<file path="src/rtl/legv8_pipe_hazard_ctrl.sv">
// Hazard controller for the pipelined LEGv8 core: a scoreboard of in-flight writers drives
// load-use stalls, branch flushes, registered forwarding selects and stall/flush counters.
module legv8_pipe_hazard_ctrl #(
   parameter  int RA_W     = 5,
   parameter  int STAGES   = 3,
   parameter  int LOAD_LAT = 1,
   parameter  int BR_STAGE = 1,
   parameter  int ZERO_REG = 31,
   parameter  int CNT_W    = 32,
   localparam int FW_W     = $clog2(STAGES)
) (
   input  logic                CLOCK,
   input  logic                RESET,
   input  logic                id_valid,
   input  logic [RA_W-1:0]     id_rn,
   input  logic [RA_W-1:0]     id_rm,
   input  logic                id_use_rn,
   input  logic                id_use_rm,
   input  logic [RA_W-1:0]     id_rd,
   input  logic                id_reg_write,
   input  logic                id_mem_read,
   input  logic                branch_taken,
   output logic                pc_write,
   output logic                ifid_write,
   output logic                ifid_flush,
   output logic                idex_bubble,
   output logic [BR_STAGE-1:0] kill,
   output logic [FW_W-1:0]     fwd_a,
   output logic [FW_W-1:0]     fwd_b,
   output logic [CNT_W-1:0]    stall_cnt,
   output logic [CNT_W-1:0]    flush_cnt
);

   localparam logic [RA_W-1:0] ZR = RA_W'(ZERO_REG);

   logic [STAGES-1:0] sbV;
   logic [STAGES-1:0] sbWr;
   logic [STAGES-1:0] sbLd;
   logic [RA_W-1:0]   sbRd [STAGES];

   logic            hitA;
   logic            hitB;
   int              idxA;
   int              idxB;
   logic            loadUse;
   logic            stall;
   logic            bubble;
   logic [FW_W-1:0] fwdNextA;
   logic [FW_W-1:0] fwdNextB;

   // Scanning from the oldest entry down leaves the youngest match in hit/idx.
   always_comb begin
      // NOTE: every combinational output gets a default first so no path can infer a latch.
      hitA = 1'b0;
      hitB = 1'b0;
      idxA = 0;
      idxB = 0;
      for (int k = STAGES - 1; k >= 0; k--) begin
         if (sbV[k] && sbWr[k] && id_use_rn && (id_rn != ZR) && (sbRd[k] == id_rn)) begin
            hitA = 1'b1;
            idxA = k;
         end
         if (sbV[k] && sbWr[k] && id_use_rm && (id_rm != ZR) && (sbRd[k] == id_rm)) begin
            hitB = 1'b1;
            idxB = k;
         end
      end
   end

   always_comb begin
      loadUse  = id_valid && ((hitA && sbLd[idxA] && (idxA < LOAD_LAT)) ||
                              (hitB && sbLd[idxB] && (idxB < LOAD_LAT)));
      stall    = loadUse && !branch_taken;
      bubble   = stall || branch_taken;
      fwdNextA = (hitA && (idxA <= STAGES - 2)) ? FW_W'(idxA + 1) : '0;
      fwdNextB = (hitB && (idxB <= STAGES - 2)) ? FW_W'(idxB + 1) : '0;
   end

   assign pc_write    = !stall;
   assign ifid_write  = !stall;
   assign ifid_flush  = branch_taken;
   assign idex_bubble = bubble;
   assign kill        = {BR_STAGE{branch_taken}};

   always_ff @(posedge CLOCK or posedge RESET) begin
      if (RESET) begin
         sbV       <= '0;
         sbWr      <= '0;
         sbLd      <= '0;
         fwd_a     <= '0;
         fwd_b     <= '0;
         stall_cnt <= '0;
         flush_cnt <= '0;
      end else begin
         // A taken branch squashes everything younger than the branch as it advances.
         for (int k = STAGES - 1; k > 0; k--) begin
            sbV[k]  <= sbV[k-1] && !(branch_taken && ((k - 1) < BR_STAGE));
            sbWr[k] <= sbWr[k-1];
            sbLd[k] <= sbLd[k-1];
         end
         sbV[0]  <= id_valid && !bubble;
         sbWr[0] <= id_reg_write && (id_rd != ZR);
         sbLd[0] <= id_mem_read;

         fwd_a <= (bubble || !id_valid) ? '0 : fwdNextA;
         fwd_b <= (bubble || !id_valid) ? '0 : fwdNextB;

         if (stall && (stall_cnt != '1))
            stall_cnt <= stall_cnt + CNT_W'(1);
         if (branch_taken && (flush_cnt != '1))
            flush_cnt <= flush_cnt + CNT_W'(1);
      end
   end

   // NOTE: destination fields carry no reset; an entry's valid bit qualifies them.
   always_ff @(posedge CLOCK) begin
      for (int k = STAGES - 1; k > 0; k--)
         sbRd[k] <= sbRd[k-1];
      sbRd[0] <= id_rd;
   end

endmodule
</file>
<file path="config.mk">
export PLATFORM = asap7
export DESIGN_NAME = legv8_pipe_hazard_ctrl
export DESIGN_NICKNAME = d
export VERILOG_FILES = /design/src/rtl/legv8_pipe_hazard_ctrl.sv
export SDC_FILE = /design/constraint.sdc
export NUM_CORES = 1
export LEC_CHECK = 0
export BUFFER_PORTS_ARGS = -buffer_cell BUFx2_ASAP7_75t_R
export CORE_ASPECT_RATIO = 0.75
export CORE_MARGIN = 3
export CORE_UTILIZATION = 40
export CORNER = TC
export DETAILED_ROUTE_END_ITERATION = 6
export SKIP_CTS_REPAIR_TIMING = 1
export SYNTH_ARGS = -nofsm -noshare
export SYNTH_HDL_FRONTEND = slang
export SYNTH_SLANG_ARGS = --single-unit
export TNS_END_PERCENT = 50
</file>
<file path="constraint.sdc">
# times in ps, capacitances in fF
create_clock -name CLOCK -period 500 [get_ports CLOCK]
set_input_delay 150 -clock CLOCK [delete_from_list [all_inputs] [get_ports CLOCK]]
set_output_delay 150 -clock CLOCK [all_outputs]
set_load 0.5 [all_outputs]
</file>
==> run_results.csv, run 1 <==
group,metric,value,unit
synth,syn_area,60.64,sq um
critical_path,crit_required,350,ps
floorplanning,io_pins,96,
global_routing,overflow,0,
finish,diodes,0,
pwr,power,0.4117,mW
pwr,seqPwrFrac,0.457,
clock_network,numCtsBuffers,9,
sta,clock_skew,4.590,ps
route,route.detailed.drc,0,
placed_design,hpwl,1094,microns
min_path,hp-class,"reg2reg",
sta,hold_violations,0,
pwr,p_comb_frac,0.205,
synth,ys_seq_elements,83,
route,num_vias,4135,
finish,area_growth,24.24,%
synth,synth-main-ff-cell,"DFFASRHQNx1",
synth,seq_area_frac_synth,0.5044,
sta,whs,59.23,ps
sta,max_freq,2017,MHz
critical_path,worst_ep_arrival_time,346,ps
floorplanning,dieArea,336.9,sq um
placed_design,port_buffers,95,
critical_path,worstSetupPathType,"in2out",
global_routing,grt_max_degree,40,
synth,synthSimpleGateAreaFrac,0.2017,
clock_network,cts_tree,"built",
route,dr.pass1.iters,4,
finish,n_fill_cell,793,
synth,ys_async_sr_fraction,0.8795,
finish,final_area,75.33,sq um
pwr,power.switching,0.1266,mW
global_routing,track_usage,0.04863,
synth,ys_types,28,
sta,worstMarginPinSlew,164.5,ps
synth,syn_inst,389,
synth,synth_top_area_share,0.4564,
clock_network,clkTransAtPathRegs,26,ps
critical_path,ff2ff_path_depth,6,
synth,synth.area.top_cells,"DFFASRHQNx1, XNOR2x2, INVx1, DFFHQNx1, OR3x1",
clock_network,h-tree-depth,3,
global_routing,grt_pass1_vias,3907,
critical_path,rrSetupSlack,117,ps
finish,drive_gt1_frac,0.3641,
placed_design,placed_area,73.31,sq um
route,drt_iter0_markers,111,
sta,rsz0062_at_grt,"false",
route,antenna_left,0,
floorplanning,rows,38,
sta,setup_viol_count_final,0,
finish,nets,592,
pwr,intPower,0.2850,mW
pwr,switching_share,0.3075,
sta,period_share,0.9914,
global_routing,grt_pass1_wl,2101,microns
floorplanning,initial_core_util,0.4177,
pwr,powerDensity,5465,nW/um^2
pwr,p_leak,54.85,nW
synth,synth_comb_area_leader,"simple AND/OR/NAND/NOR gates",
route,routed_wl,1349,microns
clock_network,clk_path_buf_depth,2,
clock_network,clock_sinks,83,
pwr,clkPwrFrac,0.338,
clock_network,root_buffer,"BUFx4",
critical_path,worstPathMaxFanout,4,
sta,tns,0,ps
run,maxCapViolCount,0,
finish,final_util,0.5190,
synth,synth_top_area_cell,"DFFASRHQNx1",
clock_network,clk_latency,66,ps
critical_path,worstSetupStartpoint,"id_rn[0]",
synth,synth_xor_area_frac,0.1815,
status,status,"finished clean",
pwr,ir_drop,0.002113,V
route,vias_per_cell,6.362,
sta,period_needed,495.7,ps
floorplanning,die_width,20.22,microns
critical_path,startpoint_type,"input port",
synth,syn_area_per_cell,0.1559,sq um
synth,synthAdderAreaFrac,0,
sta,relSlewSlack,0.4859,
floorplanning,dieHeight,16.66,microns
critical_path,crit_end,"idex_bubble",
synth,yosysWarningCount,2,
synth,synth-compound-area-share,0.03919,
critical_path,timing.rr.start,"stall_cnt[1]",
floorplanning,core-area,145.2,sq um
critical_path,worstReg2RegEnd,"stall_cnt[30]",
placed_design,place_congestion,0.5104,
route,wl_per_cell,2.075,microns
sta,drv_slew,0,
critical_path,end_kind,"output pin",
==> synthesized netlist by cell type (6+ instances only) <==
| cell | count |
|---|---|
| AND2x2 | 12 |
| AO21x1 | 6 |
| DFFASRHQNx1 | 73 |
| DFFHQNx1 | 10 |
| INVx1 | 84 |
| NOR2x1 | 12 |
| OAI21x1 | 11 |
| OR2x2 | 6 |
| OR3x1 | 33 |
| OR4x1 | 27 |
| OR5x1 | 13 |
| XNOR2x1 | 7 |
| XNOR2x2 | 51 |
| XOR2x2 | 10 |
==> power groups by stage <==
stage,combinational [mW],clock (mW),sequential (mW)
after global routing,0.0909,0.148,0.190
after detailed placement,0.0860,0,0.193
after floorplan,0.0574,0,0.191
final,0.0844,0.139,0.188
after global placement,0.0854,0,0.193
after CTS,0.0864,0.142,0.188
==> per-stage QoR <==
step / worst slack, ps / instances
2_1_floorplan: 15.84 / 461
3_3_place_gp: 5.957 / 634
3_5_place_dp: 2.851 / 634
4_1_cts: 2.904 / 650
5_1_grt: 0.7288 / 650
6_report: 4.290 / 650
==> worst min path at each step <==
| stage | endpoint | start | cells after the start | slack [ps] |
|---|---|---|---|---|
| floorplan | sbRd[0][5] | sbRd[0][0] | 1 | 54 |
| global route | sbRd[0][8] | sbRd[0][3] | 1 | 61 |
| finish | sbRd[0][8] | sbRd[0][3] | 1 | 59 |
| CTS | sbRd[0][8] | sbRd[0][3] | 1 | 59 |
| global placement | flush_cnt[31] | flush_cnt[31] | 1 | 59 |
| detailed placement | flush_cnt[31] | flush_cnt[31] | 1 | 61 |
==> logic make-up after synthesis <==
kind of cell	Yosys count
simple gates	123
other cells	1
flops	83
buf+inv	93
compound gates	21
xor+xnor	68
==> per-layer routing <==
metal / wire [microns] / GRT usage
M7: 0 / 0
M4: 155 / 0.03158
M5: 89 / 0.02208
M6: 0 / 0
M3: 587 / 0.08541
M2: 517 / 0.1013
==> final cells by class <==
class                      count  area (sq um)  area share
multi-input combinational    212         25.63      0.3402
sequential                    83         30.59      0.4060
inverter                      84         3.689     0.04896
clock buffer                  12         1.662     0.02206
tie                           73         3.193     0.04238
clock inverter                 4        0.3499    0.004645
tap                           76         2.216     0.02942
timing repair buffer         106         8.004      0.1063
==> placed cells by master, fill, tap and decap left out, types with 2 or more instances in the layout <==
cell / Yosys / layout
AND2x2: 12 / 12
AND4x1: 4 / 4
AND5x1: 5 / 5
AO21x1: 6 / 5
AOI21x1: 2 / 2
BUFx2: 5 / 95
BUFx3: 4 / 9
BUFx4: 0 / 10
BUFx6f: 0 / 2
DFFASRHQNx1: 73 / 73
DFFHQNx1: 10 / 10
INVx1: 84 / 83
INVx3: 0 / 2
INVx5: 0 / 2
NAND2x1: 3 / 3
NOR2x1: 12 / 12
NOR3x1: 3 / 3
OAI21x1: 11 / 11
OR2x2: 6 / 6
OR3x1: 33 / 33
OR4x1: 27 / 27
OR4x2: 2 / 2
OR5x1: 13 / 13
TIEHIx1: 1 / 73
XNOR2x1: 7 / 7
XNOR2x2: 51 / 51
XOR2x2: 10 / 10
==> flip-flops by register name, indices dropped and copies added, names as in the netlist <==
register   cells
fwd_b          2
fwd_a          2
sbV            2
stall_cnt     32
sbRd          10
sbLd           1
flush_cnt     32
sbWr           2
==> worst max-delay path: stages <==
cell and delay [ps]:
BUFx2 19, XNOR2x2 36, OR4x1 35, OR4x1 43, AO21x2 32, NAND2x1 12
BUFx2 19
Note: power is estimated with default switching activity, not from simulation.
==> run 2, diff against run 1 <==
Settings changed: RECOVER_POWER from default to 50.
==> run_results.csv, run 2 (synthesis results as in run 1) <==
group,metric,value,unit
clock_network,clkTransAtPathRegs,26,ps
route,wl_per_cell,2.072,microns
sta,period_needed,494.2,ps
sta,period_share,0.9884,
floorplanning,initial_core_util,0.4177,
global_routing,overflow,0,
finish,area_growth,24.00,%
pwr,ir_drop,0.002113,V
critical_path,crit_required,350,ps
sta,relSlewSlack,0.03065,
sta,tns,0,ps
floorplanning,io_pins,96,
sta,fin_ws,5.795,ps
finish,final_util,0.5180,
clock_network,root_buffer,"BUFx4",
route,vias_per_cell,6.288,
finish,drive_gt1_frac,0.3606,
route,route.m3.wl,588,microns
min_path,min_to,"sbRd[0][8]",
critical_path,cpPeakStageDelay,42,ps
route,dr.pass1.iters,4,
pwr,powerDensity,5463,nW/um^2
placed_design,port_buffers,95,
clock_network,clk_path_buf_depth,2,
clock_network,h-tree-depth,3,
floorplanning,core-area,145.2,sq um
sta,rsz0062_at_grt,"false",
finish,reg_top3,"flush_cnt: 32 flops, stall_cnt: 32 flops, sbRd: 10 flops",
sta,drv_slew,0,
finish,diodes,0,
clock_network,clock_sinks,83,
clock_network,cts_tree,"built",
finish,final_cell_mix,"BUFx2, INVx1, DFFASRHQNx1, TIEHIx1, XNOR2x2",
clock_network,numCtsBuffers,9,
global_routing,grt_pass1_wl,2101,microns
floorplanning,dieHeight,16.66,microns
min_path,whs_path_depth,1,
critical_path,ff2ff_path_depth,6,
sta,hold_violations,0,
global_routing,grt_max_degree,40,
critical_path,rrSetupSlack,118,ps
floorplanning,dieArea,336.9,sq um
critical_path,worstSetupStartpoint,"id_rn[0]",
run,maxCapViolCount,0,
route,drt-m2-wl,515,microns
sta,max_freq,2023,MHz
critical_path,crit_chain,"BUFx2 -> XNOR2x2 -> OR4x1 -> OR4x1 -> AO21x2 -> NAND2x1 -> BUFx2",
finish,nets,592,
critical_path,end_kind,"output pin",
min_path,hold_start,"sbRd[0][3]",
route,num_vias,4087,
sta,worstMarginPinSlew,310.2,ps
sta,whs,58.99,ps
route,antenna_left,0,
finish,mostFrequentLayoutCell,"BUFx2",
route,wl_m4,154,microns
placed_design,place_congestion,0.5104,
critical_path,worstSetupPathType,"in2out",
status,status,"finished clean",
critical_path,worst_ep_arrival_time,344,ps
placed_design,pre_cts_slack,2.851,ps
floorplanning,die_width,20.22,microns
sta,clock_skew,4.594,ps
min_path,hp-class,"reg2reg",
clock_network,clk_latency,66,ps
route,route.detailed.drc,0,
placed_design,hpwl,1094,microns
global_routing,grt_pass1_vias,3907,
route,routed_wl,1347,microns
critical_path,critPathSlowestCell,"OR4x1",
critical_path,worstReg2RegEnd,"flush_cnt[2]",
critical_path,timing.rr.start,"flush_cnt[16]",
critical_path,worstPathMaxFanout,4,
floorplanning,rows,38,
pwr,p_leak,54.48,nW
sta,setup_viol_count_final,0,
global_routing,track_usage,0.04863,
route,drt_iter0_markers,119,
critical_path,startpoint_type,"input port",
[run 2: where the power goes]
group	switching (mW)	internal (mW)	total, mW	leakage (nW)
logic	0.0366	0.0471	0.0837	37.4
registers	0.0191	0.169	0.188	14.5
clock network	0.0705	0.0682	0.139	2.63
[run 2: metal layers]
metal / part of all wire / GRT usage / vias to the layer above
M4: 0.11 / 0.03158 / 88
M3: 0.44 / 0.08541 / 217
M1: - / - / 1533
M7: 0 / 0 / -
M5: 0.066 / 0.02208 / 0
M6: 0 / 0 / 0
M2: 0.38 / 0.1013 / 2249
[run 2: worst max-delay path by stage]
stage	slack, ps	cells after the start	end
final	6	7	idex_bubble
after global routing	1	7	idex_bubble
after CTS	3	7	idex_bubble
after detailed placement	3	7	idex_bubble
after global placement	6	7	idex_bubble
after floorplan	16	6	pc_write
[run 2: worst max-delay path: cells and delay by family]
kind | cells | cell delay [ps]
AOI/OAI and AO/OA | 1 | 32
xor gates and xnor gates | 1 | 35
buffers and inverters | 2 | 38
and+or+nand+nor | 3 | 89
[run 2: per-stage QoR]
stage	instances	area (sq um)	power [mW]
2_1_floorplan	461	63.79	0.2481
3_3_place_gp	634	73.31	0.2785
3_5_place_dp	634	73.31	0.2791
4_1_cts	650	75.32	0.4169
5_1_grt	650	75.19	0.4279
6_report	650	75.19	0.4108
[run 2: layout make-up]
cell class	count	area, sq um
fill	796	69.97
sequential	83	30.59
multi-input combinational	212	25.62
timing repair buffer	106	7.888
inverter	84	3.674
tie	73	3.193
tap	76	2.216
clock buffer	12	1.662
clock inverter	4	0.3499
==> run 3, diff against run 2 <==
Settings changed: ABC_AREA from default to 1, ABC_CLOCK_PERIOD_IN_PS from default to 500, PLACE_DENSITY_LB_ADDON from default to 0.12.
==> run_results.csv, run 3 <==
group,metric,value,unit
floorplanning,core-area,211.9,sq um
placed_design,port_buffers,95,
min_path,whs_path_depth,1,
floorplanning,rows,46,
placed_design,placed_area,99.70,sq um
synth,synth_commonest_cells,"NAND2x1, INVx1, NOR2x1, DFFASRHQNx1, XOR2x2",
clock_network,cts_tree,"built",
finish,final_cell_mix,"NAND2x1, BUFx2, INVx1, NOR2x1",
placed_design,hpwl,1572,microns
floorplanning,io_pins,96,
sta,period_needed,483.6,ps
global_routing,overflow,0,
finish,area_growth,15.64,%
finish,drive_gt1_frac,0.3032,
route,drt_iter0_markers,78,
global_routing,grt_pass1_vias,5294,
clock_network,root_buffer,"BUFx4",
sta,setup_viol_count_final,0,
sta,clock_skew,5.028,ps
pwr,powerDensity,4172,nW/um^2
placed_design,place_congestion,0.5402,
synth,syn_area,87.71,sq um
route,wl_per_cell,2.095,microns
synth,synth_top_area_cell,"DFFASRHQNx1",
synth,syn_area_per_cell,0.1343,sq um
sta,relSlewSlack,-0.1071,
finish,diodes,0,
sta,rsz0062_at_grt,"false",
synth,seq_area_frac_synth,0.3487,
pwr,power,0.4232,mW
route,dr.pass1.iters,3,
global_routing,track_usage,0.05378,
sta,period_share,0.9671,
status,status,"finished with violations",
critical_path,worstSetupPathType,"in2out",
synth,synth.area.top_cells,"DFFASRHQNx1, NAND2x1, XOR2x2, NOR2x1, INVx1",
synth,yosysWarningCount,2,
clock_network,clk_latency,67,ps
route,num_vias,5725,
finish,nets,849,
route,vias_per_cell,6.203,
synth,ys_async_sr_fraction,0.8795,
pwr,ir_drop,0.001796,V
status,violations,"slew limit",
finish,final_area,101.4,sq um
critical_path,crit_required,350,ps
clock_network,clk_path_buf_depth,2,
sta,drv_slew,74,
run,maxCapViolCount,0,
sta,whs,56.36,ps
global_routing,grt_max_degree,74,
sta,max_freq,2068,MHz
sta,hold_violations,0,
clock_network,clock_sinks,83,
synth,ys_types,37,
min_path,hp-class,"reg2reg",
critical_path,worst_ep_arrival_time,334,ps
synth,yosysMostFrequentCell,"NAND2x1",
clock_network,h-tree-depth,3,
critical_path,worstPathMaxFanout,5,
finish,stdcell_count,923,
synth,synth-main-ff-cell,"DFFASRHQNx1",
route,antenna_left,0,
global_routing,grt_pass1_wl,2966,microns
synth,ys_seq_elements,83,
pwr,p_leak,76.88,nW
synth,synth_top_area_share,0.3155,
floorplanning,die_width,23.10,microns
clock_network,clkTransAtPathRegs,26,ps
floorplanning,dieHeight,18.82,microns
critical_path,end_kind,"output pin",
finish,mostFrequentLayoutCell,"NAND2x1",
clock_network,numCtsBuffers,9,
floorplanning,initial_core_util,0.4139,
finish,reg_top3,"flush_cnt: 32 flops, stall_cnt: 32 flops, sbRd: 10 flops",
route,routed_wl,1934,microns
route,route.detailed.drc,0,
synth,syn_inst,653,
placed_design,placed_cells,907,
finish,n_fill_cell,1136,
floorplanning,dieArea,434.8,sq um
sta,worstMarginPinSlew,354.3,ps
critical_path,startpoint_type,"input port",
sta,tns,0,ps
critical_path,ff2ff_path_depth,9,
==> run 3: layout make-up <==
type / count / area (sq um) / share of cell area
repair buffers: 103 / 7.552 / 0.07446
clock inverters: 4 / 0.3208 / 0.003162
clock buffers: 12 / 1.866 / 0.01840
flip-flops and latches: 83 / 30.59 / 0.3016
tie cells: 73 / 3.193 / 0.03148
multi-input cells: 456 / 50.72 / 0.5001
inverters: 100 / 4.505 / 0.04442
well taps: 92 / 2.683 / 0.02645
==> run 3: routing by layer <==
| layer | vias to the layer above | global-route usage | routed length [microns] |
|---|---|---|---|
| M3 | 232 | 0.09995 | 876 |
| M1 | 2245 | - | - |
| M4 | 71 | 0.02650 | 176 |
| M2 | 3177 | 0.1242 | 825 |
| M5 | 0 | 0.01139 | 55 |
| M6 | 0 | 0 | 0 |
| M7 | - | 0 | 0 |
==> run 3: critical path: stages <==
cell and delay, ps:
BUFx2 24, XOR2x2 31, NAND2x1 14, NOR2x1 12, NAND2x1 17, AOI21x1 19, NAND2x1 29, NAND2x1 13
BUFx2 21
==> run 3: final timing paths <==
| path | startpoint | end | slack (ps) |
|---|---|---|---|
| worst max-delay path | id_rm[1] | idex_bubble | 16 |
| worst min-delay path | stall_cnt[31] | stall_cnt[31] | 56 |
| worst max register to register | flush_cnt[1] | flush_cnt[10] | 88 |
| worst min register to register | stall_cnt[31] | stall_cnt[31] | 56 |
| max in group asynchronous | RESET | stall_cnt[9] | 251 |
| min in group asynchronous | RESET | stall_cnt[23] | 169 |
==> run 3: cell families after synthesis <==
logic type             count (synthesis)  synth area share
AND/OR/NAND/NOR                      339            0.3848
buffers and inverters                113           0.06981
flip-flops                            83            0.3487
XOR/XNOR                              77            0.1408
AO/OA/AOI/OAI                         40           0.05535
other                                  1         0.0004987
==> run 3: where the power goes <==
| part | internal [mW] | switching, mW | total, mW |
|---|---|---|---|
| registers | 0.150 | 0.0184 | 0.168 |
| logic | 0.0513 | 0.0512 | 0.103 |
| clock network | 0.0778 | 0.0743 | 0.152 |
| total | 0.279 | 0.144 | 0.423 |
==> run 3: metrics by stage <==
stage / utilization / worst slack (ps)
6_report: 0.4786 / 16.44
5_1_grt: 0.4786 / 7.784
4_1_cts: 0.4807 / 16.03
3_5_place_dp: 0.4704 / 16.31
3_3_place_gp: 0.4704 / 18.96
2_1_floorplan: - / 55.31
